## src/rtl/agc_stim_seq_if.sv

```systemverilog
// Control/status bundle for agc_stim_seq: start/abort, table write port and
// the AGC-facing clock, reset, stimulus pulses and sequencer status.
interface agc_stim_seq_if #(
    parameter int NCH   = 4,
    parameter int DEPTH = 8,
    parameter int TW    = 24,
    parameter int WW    = 8
);
    localparam int AW = $clog2(DEPTH);

    logic            start;
    logic            abort;
    logic            wr_en;
    logic [AW-1:0]   wr_addr;
    logic [TW-1:0]   wr_delay;
    logic [NCH-1:0]  wr_mask;
    logic [WW-1:0]   wr_width;
    logic            wr_last;
    logic            agc_clock;
    logic            agc_rst;
    logic [NCH-1:0]  pulse;
    logic            busy;
    logic            done;
    logic [AW-1:0]   evt_idx;

    modport master (
        output start, abort, wr_en, wr_addr, wr_delay, wr_mask, wr_width, wr_last,
        input  agc_clock, agc_rst, pulse, busy, done, evt_idx
    );

    modport slave (
        input  start, abort, wr_en, wr_addr, wr_delay, wr_mask, wr_width, wr_last,
        output agc_clock, agc_rst, pulse, busy, done, evt_idx
    );
endinterface

```

## src/rtl/agc_stim_seq.sv

```systemverilog
// AGC stimulus sequencer: free-running AGC clock, timed reset hold, then a
// table of timed pulses. Optional macro SEQ_LOOP_EN repeats the table forever.
module agc_stim_seq #(
    parameter int NCH      = 4,
    parameter int DEPTH    = 8,
    parameter int TW       = 24,
    parameter int WW       = 8,
    parameter int CLKDIV   = 12,
    parameter int RST_HOLD = 250
) (
    input  logic          SIM_CLK,
    input  logic          SIM_RST_n,
    agc_stim_seq_if.slave bus
);
    localparam int AW = $clog2(DEPTH);
    localparam int CW = $clog2(CLKDIV + 1);
    localparam int HW = $clog2(RST_HOLD + 1);

    localparam logic [2:0] S_IDLE  = 3'd0;
    localparam logic [2:0] S_HOLD  = 3'd1;
    localparam logic [2:0] S_WAIT  = 3'd2;
    localparam logic [2:0] S_PULSE = 3'd3;
    localparam logic [2:0] S_DONE  = 3'd4;

    typedef struct packed {
        logic [TW-1:0]  delay;
        logic [NCH-1:0] mask;
        logic [WW-1:0]  width;
        logic           last;
    } entry_t;

    // Asserts asynchronously, releases on a clock edge two flops later.
    logic [1:0] rst_sync;
    logic       rst_n;
    always_ff @(posedge SIM_CLK or negedge SIM_RST_n) begin
        if (!SIM_RST_n) rst_sync <= 2'b00;
        else            rst_sync <= {rst_sync[0], 1'b1};
    end
    assign rst_n = rst_sync[1];

    logic [CW-1:0] div_cnt;
    logic          clk_q;
    always_ff @(posedge SIM_CLK or negedge rst_n) begin
        if (!rst_n) begin
            div_cnt <= '0;
            clk_q   <= 1'b0;
        end else if (div_cnt == CW'(CLKDIV - 1)) begin
            div_cnt <= '0;
            clk_q   <= ~clk_q;
        end else begin
            div_cnt <= div_cnt + 1'b1;
        end
    end

    logic [2:0]     state;
    logic [HW-1:0]  hold_cnt;
    logic [TW-1:0]  timer;
    logic [WW-1:0]  wcnt;
    logic [AW-1:0]  evt_idx;
    logic [NCH-1:0] pulse_q;
    logic           rst_q;
    logic           done_q;
    logic           busy;
    logic           wr_ok;

    entry_t             tbl [DEPTH];
    logic [DEPTH-1:0]   valid;
    entry_t             cur;
    entry_t             nxt;
    logic [AW-1:0]      nxt_idx;
    logic               seq_end;

    assign busy    = (state == S_HOLD) || (state == S_WAIT) || (state == S_PULSE);
    assign wr_ok   = bus.wr_en && !busy;
    assign cur     = tbl[evt_idx];
    assign nxt_idx = evt_idx + 1'b1;
    assign nxt     = tbl[nxt_idx];
    assign seq_end = cur.last || (evt_idx == AW'(DEPTH - 1)) || !valid[nxt_idx];

    // Table payload has no reset; only the valid bits are cleared.
    always_ff @(posedge SIM_CLK) begin
        if (wr_ok) tbl[bus.wr_addr] <= '{bus.wr_delay, bus.wr_mask, bus.wr_width, bus.wr_last};
    end

    always_ff @(posedge SIM_CLK or negedge rst_n) begin
        if (!rst_n)     valid <= '0;
        else if (wr_ok) valid[bus.wr_addr] <= 1'b1;
    end

    always_ff @(posedge SIM_CLK or negedge rst_n) begin
        if (!rst_n) begin
            state    <= S_IDLE;
            hold_cnt <= '0;
            timer    <= '0;
            wcnt     <= '0;
            evt_idx  <= '0;
            pulse_q  <= '0;
            rst_q    <= 1'b1;
            done_q   <= 1'b0;
        end else if (bus.abort) begin
            state   <= S_IDLE;
            evt_idx <= '0;
            pulse_q <= '0;
            rst_q   <= 1'b1;
            done_q  <= 1'b0;
        end else begin
`ifdef SEQ_LOOP_EN
            done_q <= 1'b0;
`endif
            case (state)
                S_IDLE, S_DONE: if (bus.start) begin
                    state    <= S_HOLD;
                    hold_cnt <= HW'(RST_HOLD);
                    evt_idx  <= '0;
                    rst_q    <= 1'b1;
                    done_q   <= 1'b0;
                end
                S_HOLD: if (hold_cnt == '0) begin
                    rst_q   <= 1'b0;
                    evt_idx <= '0;
                    if (valid[0]) begin
                        state <= S_WAIT;
                        timer <= tbl[0].delay;
                    end else begin
                        state  <= S_DONE;
                        done_q <= 1'b1;
                    end
                end else begin
                    hold_cnt <= hold_cnt - 1'b1;
                end
                S_WAIT: if (timer == '0) begin
                    state   <= S_PULSE;
                    pulse_q <= cur.mask;
                    wcnt    <= (cur.width == '0) ? '0 : cur.width - 1'b1;
                end else begin
                    timer <= timer - 1'b1;
                end
                // The cycle that drops the pulse also starts the next wait,
                // which guarantees a low cycle between back-to-back entries.
                S_PULSE: if (wcnt == '0) begin
                    pulse_q <= '0;
                    if (seq_end) begin
`ifdef SEQ_LOOP_EN
                        state   <= S_WAIT;
                        evt_idx <= '0;
                        timer   <= tbl[0].delay;
                        done_q  <= 1'b1;
`else
                        state  <= S_DONE;
                        done_q <= 1'b1;
`endif
                    end else begin
                        state   <= S_WAIT;
                        evt_idx <= nxt_idx;
                        timer   <= nxt.delay;
                    end
                end else begin
                    wcnt <= wcnt - 1'b1;
                end
                default: state <= S_IDLE;
            endcase
        end
    end

    assign bus.agc_clock = clk_q;
    assign bus.agc_rst   = rst_q;
    assign bus.pulse     = pulse_q;
    assign bus.busy      = busy;
    assign bus.done      = done_q;
    assign bus.evt_idx   = evt_idx;
endmodule

```

## src/flat_wrapper.sv

```systemverilog
// flat-port wrapper written by rule: the top's interface ports become plain ports
module agc_stim_seq_flat 
#(
    parameter int NCH      = 4,
    parameter int DEPTH    = 8,
    parameter int TW       = 24,
    parameter int WW       = 8,
    parameter int CLKDIV   = 12,
    parameter int RST_HOLD = 250
)
  (SIM_CLK, SIM_RST_n, bus_start, bus_abort, bus_wr_en, bus_wr_addr, bus_wr_delay, bus_wr_mask, bus_wr_width, bus_wr_last, bus_agc_clock, bus_agc_rst, bus_pulse, bus_busy, bus_done, bus_evt_idx);
  agc_stim_seq_if #(.NCH(NCH), .DEPTH(DEPTH), .TW(TW), .WW(WW)) bus_i ();
  input  logic SIM_CLK;
  input  logic SIM_RST_n;
  input wire logic [$bits(bus_i.start)-1:0] bus_start;
  input wire logic [$bits(bus_i.abort)-1:0] bus_abort;
  input wire logic [$bits(bus_i.wr_en)-1:0] bus_wr_en;
  input wire logic [$bits(bus_i.wr_addr)-1:0] bus_wr_addr;
  input wire logic [$bits(bus_i.wr_delay)-1:0] bus_wr_delay;
  input wire logic [$bits(bus_i.wr_mask)-1:0] bus_wr_mask;
  input wire logic [$bits(bus_i.wr_width)-1:0] bus_wr_width;
  input wire logic [$bits(bus_i.wr_last)-1:0] bus_wr_last;
  output wire logic [$bits(bus_i.agc_clock)-1:0] bus_agc_clock;
  output wire logic [$bits(bus_i.agc_rst)-1:0] bus_agc_rst;
  output wire logic [$bits(bus_i.pulse)-1:0] bus_pulse;
  output wire logic [$bits(bus_i.busy)-1:0] bus_busy;
  output wire logic [$bits(bus_i.done)-1:0] bus_done;
  output wire logic [$bits(bus_i.evt_idx)-1:0] bus_evt_idx;
  assign bus_i.start = bus_start;
  assign bus_i.abort = bus_abort;
  assign bus_i.wr_en = bus_wr_en;
  assign bus_i.wr_addr = bus_wr_addr;
  assign bus_i.wr_delay = bus_wr_delay;
  assign bus_i.wr_mask = bus_wr_mask;
  assign bus_i.wr_width = bus_wr_width;
  assign bus_i.wr_last = bus_wr_last;
  assign bus_agc_clock = bus_i.agc_clock;
  assign bus_agc_rst = bus_i.agc_rst;
  assign bus_pulse = bus_i.pulse;
  assign bus_busy = bus_i.busy;
  assign bus_done = bus_i.done;
  assign bus_evt_idx = bus_i.evt_idx;
  agc_stim_seq #(.NCH(NCH), .DEPTH(DEPTH), .TW(TW), .WW(WW), .CLKDIV(CLKDIV), .RST_HOLD(RST_HOLD)) u_core (.SIM_CLK(SIM_CLK), .SIM_RST_n(SIM_RST_n), .bus(bus_i));
endmodule
```

## config.mk

```make
export PLATFORM = asap7
export DESIGN_NAME = agc_stim_seq_flat
export DESIGN_NICKNAME = d
export VERILOG_FILES = /design/src/rtl/agc_stim_seq_if.sv /design/src/rtl/agc_stim_seq.sv /design/src/flat_wrapper.sv
export SDC_FILE = /design/constraint.sdc
export NUM_CORES = 1
export LEC_CHECK = 0
export ABC_AREA = 1
export BUFFER_PORTS_ARGS = -buffer_cell BUFx2_ASAP7_75t_R
export CAP_MARGIN = 5
export CORE_MARGIN = 2
export CORE_UTILIZATION = 40
export CORNER = BC
export DETAILED_ROUTE_END_ITERATION = 6
export GPL_ROUTABILITY_DRIVEN = 0
export SYNTH_ARGS = -nofsm -noshare
export SYNTH_HDL_FRONTEND = slang
export SYNTH_SLANG_ARGS = --single-unit
```

## constraint.sdc

```tcl
# times in ps, capacitances in fF
create_clock -name SIM_CLK -period 290 [get_ports SIM_CLK]
set_clock_uncertainty 20 [all_clocks]
set_input_delay 29 -clock SIM_CLK [delete_from_list [all_inputs] [get_ports SIM_CLK]]
set_output_delay 29 -clock SIM_CLK [all_outputs]
set_load 3 [all_outputs]
```

==> flow_metrics.tcl, run 1 <==
set metrics [dict create \
    status "finished, violations left" \
    violations "setup timing" \
    firstDrtPassIters 4 \
    pre_cts_ws_ps 2.76 \
    critPathCaptureType "flip-flop" \
    clock_latency_ps 72 \
    finalMaxSlewViolations 0 \
    die_y_um 29.8 \
    numCtsBuffers 21 \
    synth_area_sq_um 267 \
    ys_ff_latch 363 \
    syn_inst 2083 \
    fin_tns_setup_ps -0.689 \
    placed_cells 2411 \
    drive_gt1_share_pct 31.3 \
    timing.final.crit_period_ps 291 \
    cp_common_cell "AOI21x1" \
    arrival_ps 325 \
    dieArea_sq_um 891 \
    fin_crit_sh_pct 100 \
    min_from "bus_wr_addr[2]" \
    grt_pass1_wl_um 9400 \
    vias_per_cell 7.23 \
    r2r_slack_ps -0.7 \
    yosys.area_share.simple_pct 21.8 \
    htree_levels 1 \
    synth_common_cells "320 x NAND2x1, 296 x DFFHQNx1, 233 x INVx1" \
    ioPinCount 56 \
    synth_seq_area_share_pct 41.8 \
    ant_nets 0 \
    synth_top_flop_cell "DFFHQNx1" \
    synth_xor_area_share_pct 1.02 \
    core-area_sq_um 661 \
    synth.area.top_cells "DFFHQNx1 32%, NAND2x1 10%, DFFASRHQNx1 9.5%" \
    die_w_um 29.8 \
    yosys_warnings 1 \
    startpoint_type "flip-flop" \
    antenna_cells 0 \
    cpPeakStageDelay_ps 60 \
    max_freq_mhz 3440 \
    synth.distinct_cells 38 \
    finalHoldViolCount 0 \
    rows 95 \
    r2r_cells 14 \
    wirelength_um 6120 \
    hold_depth 5 \
    synthAdderAreaFrac_pct 0 \
    power_mw 9.89 \
    maxCapViolations 0 \
    syn_area_per_cell_sq_um 0.128 \
    final_nets 2477 \
    synth_top_cell_area_share_pct 32.3 \
    finalNonFillerCells 2683 \
    critPathRequiredTime_ps 324 \
    drtIter0Drc 318 \
    peakVddDrop_uv 9410 \
    p_per_area_mw_per_mm2 31800 \
    detailed_place_hpwl_um 4030 \
    post-synth-top-count-cell "NAND2x1" \
    grt_pass1_vias 17327 \
    yosysTopAreaCell "DFFHQNx1" \
    cts_tree "built" \
    area_delta_synth_final_pct 16.4 \
    hold_path_end "u_core.valid[5]" \
    grtUsageTotal_pct 8.01 \
    critPathMaxFanout 7 \
    path_class "flip-flop to flip-flop" \
    p_leak_nw 192 \
    port_buffers 55 \
    wire_per_inst_um 2.28 \
    root_buffer "BUFx8" \
    fin_ws_ps -0.689 \
    grt_overflow 0 \
    cp_cell_sequence "INVx3 -> BUFx6f -> BUFx12f -> BUFx12f -> AOI21x1 -> OAI21x1 -> AOI21x1 -> AOI21x1 -> NAND2x1 -> BUFx3 -> NOR2x1 -> XOR2x2 -> NAND2x1 -> AOI21x1" \
    vias 19397 \
    initial_core_util_pct 40.4 \
    rsz0062_at_grt "true" \
    cts_sinks 363 \
    hp-class "input port to flip-flop" \
    drc 0 \
    r2r-start "u_core.bus.evt_idx[1]" \
    slew_headroom_pct 62.7 \
    synthArstFlopShare_pct 18.5 \
    r2r_end "u_core.wcnt[6]" \
    synth-compound-area-share_pct 27.7 \
    clk_pin_slew_ps 16 \
    utilization_pct 47.1 \
    grt_max_degree 58 \
    tightest_slew_ps 119 \
    setup_viol 1 \
    synth_comb_area_leader "compound AO/OA/AOI/OAI gates" \
    slowest_stage "DFFASRHQNx1" \
    cts_max_path_buffers 3 \
]
[report_power, final]
group	leakage (nW)	internal, mW	switching, mW
Combinational	131	2.21	2.07
Clock	8.69	0.829	0.693
Sequential	51.4	3.50	0.585
[per-layer routing]
metal / wire length (um) / GRT usage [%] / vias to the layer above
M3: 2970 / 16.5 / 928
M5: 92 / 0.991 / 0
M6: 0 / 0 / 0
M2: 2570 / 20.1 / 10950
M7: 0 / 0 / -
M1: - / - / 7448
M4: 484 / 1.12 / 71
[registers in the layout (all words and copies together) (netlist names)]
| name | cells |
|---|---|
| u_core.bus.agc_clock | 1 |
| u_core.hold_cnt | 8 |
| u_core.rst_sync | 2 |
| u_core.timer | 24 |
| u_core.div_cnt | 4 |
| u_core.bus.agc_rst | 1 |
| u_core.bus.pulse | 4 |
| u_core.valid | 8 |
| u_core.state | 3 |
| u_core.bus.evt_idx | 3 |
| u_core.wcnt | 8 |
| u_core.tbl | 296 |
| u_core.bus.done | 1 |
[stage by stage]
| stage | hold slack (ps) | instance area, sq um |
|---|---|---|
| after global routing | 1.50 | 311 |
| after floorplan | -7.90 | 270 |
| final | 5.16 | 311 |
| after detailed placement | 2.47 | 282 |
| after global placement | 2.36 | 282 |
| after CTS | 0.250 | 307 |
[worst max path at each step]
stage,start,end,cells after the start
CTS,u_core.bus.evt_idx[1],u_core.timer[11],11
floorplan,u_core.bus.evt_idx[1],u_core.wcnt[0],12
finish,u_core.bus.evt_idx[1],u_core.wcnt[6],14
global placement,u_core.bus.evt_idx[0],u_core.wcnt[3],14
detailed placement,u_core.bus.evt_idx[0],u_core.wcnt[2],14
global route,u_core.bus.evt_idx[1],u_core.wcnt[3],14
[final cells by class]
cell class | count | area (sq um)
clock buffers | 31 | 8.46
clock inverters | 5 | 0.656
fillers | 3314 | 350
inverters | 235 | 10.4
multi-input cells | 1354 | 136
flip-flops and latches | 363 | 112
well taps | 238 | 6.94
tie cells | 68 | 2.97
repair buffers | 389 | 33.8
[critical path: cells and delay by family (launching register included)]
family	cells	cell delay [ps]
AO/OA/AOI/OAI	5	55
XOR/XNOR	1	25
buffers and inverters	5	73
flip-flops	1	60
AND/OR/NAND/NOR	3	34
[cells by family after synthesis]
group           count (synthesis)
compound gates                697
simple gates                  640
buf+inv                       365
flops                         363
xor+xnor                       17
other cells                     1
[layout by cell type (no fill, tap or decap), drive strengths merged, types with 3 or more instances in the layout]
cell type / Yosys / final
AND2: 42 / 42
AND3: 38 / 38
AND4: 6 / 6
AO21: 221 / 221
AO22: 26 / 26
AO221: 7 / 7
AOI21: 54 / 54
AOI22: 42 / 42
BUF: 130 / 420
DFFASRHQN: 67 / 67
DFFHQN: 296 / 296
INV: 235 / 239
NAND2: 323 / 323
NAND3: 14 / 14
NOR2: 197 / 197
NOR3: 5 / 5
OA21: 228 / 228
OA211: 13 / 13
OA22: 4 / 4
OAI21: 82 / 82
OAI22: 15 / 15
OR4: 4 / 4
OR5: 8 / 8
TIEHI: 1 / 68
XNOR2: 3 / 3
XOR2: 14 / 14
[what timing repair did]
item                                    4_1_cts  5_1_grt
endpoints found under the hold margin       319        0
endpoints found under the setup margin       13       59
cloned                                        0        4
resized for setup                             0       46
hold buffers                                215        0
pin swaps                                     1       28
setup buffers                                 3       16
Note: power is estimated with default switching activity, not from simulation.
==> run 2: changes to the inputs <==
==> constraint.sdc (replaced) <==
# times in ps, capacitances in fF
create_clock -name SIM_CLK -period 250 [get_ports SIM_CLK]
set_clock_uncertainty 20 [all_clocks]
set_input_delay 25 -clock SIM_CLK [delete_from_list [all_inputs] [get_ports SIM_CLK]]
set_output_delay 25 -clock SIM_CLK [all_outputs]
set_load 3 [all_outputs]
==> run 2 against run 1 <==
Effect of this change:
- the run still ends with setup timing unresolved
- non-clock buffer count increased by 119
- first-iteration DRC count fell by 1.3%
- sequential power increased by 15%
- via count grew 1.3%
- global-route usage increased by 0.23 points
- final cell count grew 4.5%
- power grew 17%
- clock power increased by 12%
- critical path type unchanged
==> flow_metrics.tcl, run 2 (synthesized netlist as in run 1, its figures left out) <==
set metrics [dict create \
    status "finished, violations left" \
    violations "setup timing" \
    peakVddDrop_uv 8920 \
    grt_pass1_vias 17803 \
    p_leak_nw 211 \
    rsz0062_at_grt "true" \
    setup_viol 36 \
    r2r_cells 13 \
    critPathCaptureType "flip-flop" \
    maxCapViolations 0 \
    area_delta_synth_final_pct 21.3 \
    drc 0 \
    r2r_end "u_core.timer[6]" \
    wirelength_um 6250 \
    antenna_cells 0 \
    hp-class "input port to flip-flop" \
    die_y_um 29.8 \
    startpoint_type "flip-flop" \
    port_buffers 55 \
    rows 95 \
    seq_area_sq_um 112 \
    numCtsBuffers 21 \
    hold_depth 6 \
    critPathMaxFanout 8 \
    grt_overflow 0 \
    vias_per_cell 7.00 \
    path_class "flip-flop to flip-flop" \
    hold_path_end "u_core.tbl[6][34]" \
    largest_reg_flops 296 \
    fin_ws_ps -34.2 \
    timing.final.crit_period_ps 284 \
    max_freq_mhz 3520 \
    vias 19642 \
    power_mw 11.6 \
    drive_gt1_share_pct 34.8 \
    final_nets 2597 \
    final_cell_mix "309 x NAND2x1, 296 x DFFHQNx1, 265 x BUFx2, 228 x OA21x2, 225 x INVx1" \
    arrival_ps 320 \
    finalHoldViolCount 0 \
    reg.largest.list "u_core.tbl: 296 flops, u_core.timer: 24 flops" \
    root_buffer "BUFx8" \
    clk_pin_slew_ps 16 \
    tightest_slew_ps 85.9 \
    min_from "bus_wr_delay[21]" \
    layout_commonest_cell "NAND2x1" \
    core-area_sq_um 661 \
    placed_area_sq_um 294 \
    die_w_um 29.8 \
    grtUsageTotal_pct 8.24 \
    r2r_slack_ps -34 \
    clock_latency_ps 74 \
    ioPinCount 56 \
    p_per_area_mw_per_mm2 35700 \
    grt_pass1_wl_um 9670 \
    fillCellCount 3340 \
    dieArea_sq_um 891 \
    multiInputGateArea_sq_um 136 \
    ant_nets 0 \
    slew_headroom_pct 73.2 \
    detailed_place_hpwl_um 4400 \
    critPathRequiredTime_ps 286 \
    cts_sinks 363 \
    design_area_sq_um 324 \
    fin_crit_sh_pct 114 \
    wire_per_inst_um 2.23 \
    initial_core_util_pct 40.4 \
    grt_max_degree 32 \
    finalMaxSlewViolations 0 \
    cts_max_path_buffers 3 \
    htree_levels 1 \
    cts_tree "built" \
    regMostFlops "u_core.tbl" \
    r2r-start "u_core.bus.evt_idx[1]" \
    drtIter0Drc 314 \
    firstDrtPassIters 4 \
]
run 2: how the worst max path moves through the flow:
| stage | from | to |
|---|---|---|
| after floorplan | u_core.bus.evt_idx[1] | u_core.timer[3] |
| after global placement | u_core.bus.evt_idx[0] | u_core.wcnt[6] |
| after detailed placement | u_core.bus.evt_idx[0] | u_core.timer[4] |
| after CTS | u_core.bus.evt_idx[1] | u_core.timer[10] |
| after global routing | u_core.bus.evt_idx[1] | u_core.wcnt[1] |
| final | u_core.bus.evt_idx[1] | u_core.timer[6] |
run 2: per-stage QoR:
step           hold WS (ps)  TNS, ps  util (%)  setup WS, ps  instances
6_report               3.95     -970      49.1         -34.2       2804
5_1_grt               0.512    -1264      49.1         -42.8       2804
4_1_cts               0.550     -831      48.6         -29.6       2780
3_5_place_dp          -1.39     -983      44.5         -34.2       2521
3_3_place_gp          -1.50     -918      44.5         -33.1       2521
2_1_floorplan         -11.9     -977         -         -37.1       2150
run 2: worst max-delay path: stages (launching register included):
cell and delay [ps]:
DFFASRHQNx1 58, NOR2x2 26, NAND2x2 21, INVx3 9, NOR2x2 9, NAND3x1 8
NAND2x1 12, OAI21x1 13, NAND2x2 13, NOR2x2 14, NAND2x2 18, BUFx6f 20
NAND2x1 11, OAI21x1 6
run 2: area by class of cell:
class                           instances  share of cell area [%]
Sequential cell                       363                    34.5
Clock buffer                           29                    2.37
Tie cell                               68                   0.917
Inverter                              235                    3.25
Clock inverter                          8                   0.229
Timing Repair Buffer                  508                    14.6
Tap cell                              238                    2.14
Multi-Input combinational cell       1355                    42.0
run 2: power by group:
| group | internal (mW) | switching, mW | total (mW) | leakage [nW] |
|---|---|---|---|---|
| Clock | 0.887 | 0.818 | 1.70 | 8.17 |
| Sequential | 4.06 | 0.635 | 4.69 | 51.4 |
| Combinational | 2.67 | 2.51 | 5.18 | 151 |
| Total | 7.61 | 3.96 | 11.6 | 211 |
run 2: layer usage:
layer,up-vias,global-route usage (%),wire [um]
M7,-,0,0
M6,0,0,0
M5,0,1.29,127
M4,95,1.19,436
M3,832,17.0,3060
M2,11025,20.4,2630
M1,7690,-,-
run 2: timing repair:
item,in CTS,in global routing
setup endpoints to repair,46,133
resized for setup,39,23
endpoints found under the hold margin,321,0
pin swaps,22,38
hold buffers,209,0
setup buffers,11,23
gates cloned,2,2
==> run 3: changes to the inputs <==
--- a/config.mk
+++ b/config.mk
@@ -11,8 +11,10 @@
 export CORE_MARGIN = 2
 export CORE_UTILIZATION = 40
 export CORNER = BC
+export CTS_BUF_LIST = BUFx16f_ASAP7_75t_R
 export DETAILED_ROUTE_END_ITERATION = 6
 export GPL_ROUTABILITY_DRIVEN = 0
+export GPL_TIMING_DRIVEN = 0
 export SYNTH_ARGS = -nofsm -noshare
 export SYNTH_HDL_FRONTEND = slang
 export SYNTH_SLANG_ARGS = --single-unit
==> run 3 against run 2 <==
Effect of this change:
- the run still ends with setup timing unresolved
- die area is the same
- global-route usage grew 1.6 points
- final cell count shrank 1.6%
==> flow_metrics.tcl, run 3 (synthesized netlist as in run 1, its figures left out) <==
set metrics [dict create \
    grt_pass1_vias 17915 \
    finalMaxSlewViolations 0 \
    grt_overflow 0 \
    hp-class "input port to flip-flop" \
    initial_core_util_pct 40.4 \
    rsz0062_at_grt "true" \
    fin_ws_ps -38.8 \
    final_nets 2550 \
    grt_pass1_wl_um 11000 \
    area_delta_synth_final_pct 20.7 \
    dieArea_sq_um 891 \
    p_leak_nw 212 \
    cts_max_path_buffers 3 \
    final_cell_mix "296 x NAND2x1, 296 x DFFHQNx1, 263 x BUFx2, 228 x OA21x2, 227 x INVx1" \
    rows 95 \
    firstDrtPassIters 4 \
    critPathRequiredTime_ps 273 \
    status "finished, violations left" \
    tightest_slew_ps 113 \
    critPathCaptureType "flip-flop" \
    startpoint_type "flip-flop" \
    regMostFlops "u_core.tbl" \
    htree_levels 1 \
    timing.final.crit_period_ps 289 \
    r2r_slack_ps -39 \
    detailed_place_hpwl_um 5310 \
    largest_reg_flops 296 \
    ioPinCount 56 \
    antenna_cells 0 \
    drc 0 \
    clock_latency_ps 62 \
    grtUsageTotal_pct 9.89 \
    r2r_cells 14 \
    root_buffer "BUFx16f" \
    grt_max_degree 39 \
    violations "setup timing" \
    vias_per_cell 7.50 \
    die_y_um 29.8 \
    clk_pin_slew_ps 16 \
    slew_headroom_pct 64.7 \
    vias 20694 \
    setup_viol 58 \
    peakVddDrop_uv 9980 \
    ant_nets 0 \
    wire_per_inst_um 2.82 \
    drtIter0Drc 351 \
    arrival_ps 312 \
    port_buffers 54 \
    hold_depth 6 \
    finalNonFillerCells 2758 \
    fin_crit_sh_pct 116 \
    p_per_area_mw_per_mm2 36000 \
    path_class "flip-flop to flip-flop" \
    power_mw 11.6 \
    core-area_sq_um 661 \
    reg.largest.list "u_core.tbl: 296 flops, u_core.timer: 24 flops" \
    numCtsBuffers 21 \
    max_freq_mhz 3460 \
    wirelength_um 7780 \
    finalHoldViolCount 0 \
    die_w_um 29.8 \
    cts_tree "built" \
    drive_gt1_share_pct 33.9 \
    critPathMaxFanout 6 \
    cts_sinks 363 \
    utilization_pct 48.8 \
    maxCapViolations 0 \
    placed_cells 2443 \
]
run 3: cell types whose count changed in the layout (fill, tap and decap cells not counted), sizes merged:
cell and change:
BUF -55, INV +7, CKINVDC +2
run 3: stage by stage:
| step | worst slack, ps | hold slack [ps] | cell area [sq um] | setup TNS (ps) |
|---|---|---|---|---|
| final | -38.8 | 5.58 | 323 | -1265 |
| after global routing | -45.5 | 2.99 | 323 | -1659 |
| after CTS | -33.1 | 0.635 | 312 | -984 |
| after detailed placement | -80.1 | -1.47 | 282 | -8159 |
| after global placement | -79.9 | -1.58 | 282 | -8733 |
| after floorplan | -37.1 | -11.9 | 271 | -977 |
run 3: worst paths after layout:
kind / start / to
hold / removal: bus_abort / u_core.state[0]
hold reg to reg: u_core.rst_sync[0] / u_core.rst_sync[1]
setup / recovery: u_core.bus.evt_idx[1] / u_core.timer[8]
min in group asynchronous: SIM_RST_n / u_core.rst_sync[1]
max in group asynchronous: u_core.rst_sync[1] / u_core.bus.agc_rst
setup reg to reg: u_core.bus.evt_idx[1] / u_core.timer[8]
run 3: what timing repair did:
| item | in CTS | in global routing |
|---|---|---|
| hold buffers | 165 | 0 |
| gates cloned | 4 | 16 |
| endpoints found under the setup margin | 289 | 259 |
| hold endpoints to repair | 313 | 0 |
| resized for setup | 150 | 111 |
| setup buffers | 46 | 49 |
| pin swaps | 47 | 26 |
run 3: area by class of cell:
cell class,count,area [sq um]
flip-flops and latches,363,112
tie cells,68,2.97
well taps,238,6.94
fillers,3503,338
inverters,235,10.5
plain buffers,129,16.2
repair buffers,332,28.3
clock inverters,17,1.87
clock buffers,21,6.74
multi-input cells,1355,137
run 3: worst max-delay path, stage by stage, from the launching register on:
cell and delay, ps:
DFFASRHQNx1 52, BUFx6f 19, NOR2x2 13, BUFx6f 17
BUFx12f 13, AOI22x1 9, NAND3x1 15, NAND2x1 11
OAI21x1 17, NAND2x2 11, NOR2x2 12, NAND2x2 10
BUFx6f 18, BUFx12f 17, OAI21x1 9
run 3: per-layer routing:
| metal | track usage (%) | up-vias | share of wire [%] | routed length (um) |
|---|---|---|---|---|
| M4 | 1.69 | 128 | 9.7 | 755 |
| M7 | 0 | - | 0 | 0 |
| M5 | 1.62 | 0 | 2.3 | 181 |
| M3 | 20.4 | 1222 | 49 | 3790 |
| M1 | - | 7597 | - | - |
| M6 | 0 | 0 | 0 | 0 |
| M2 | 24.1 | 11747 | 39 | 3060 |
run 3: report_power, final:
part	switching, mW	internal (mW)
sequential	0.670	4.06
combinational	2.56	2.63
clock	0.862	0.810
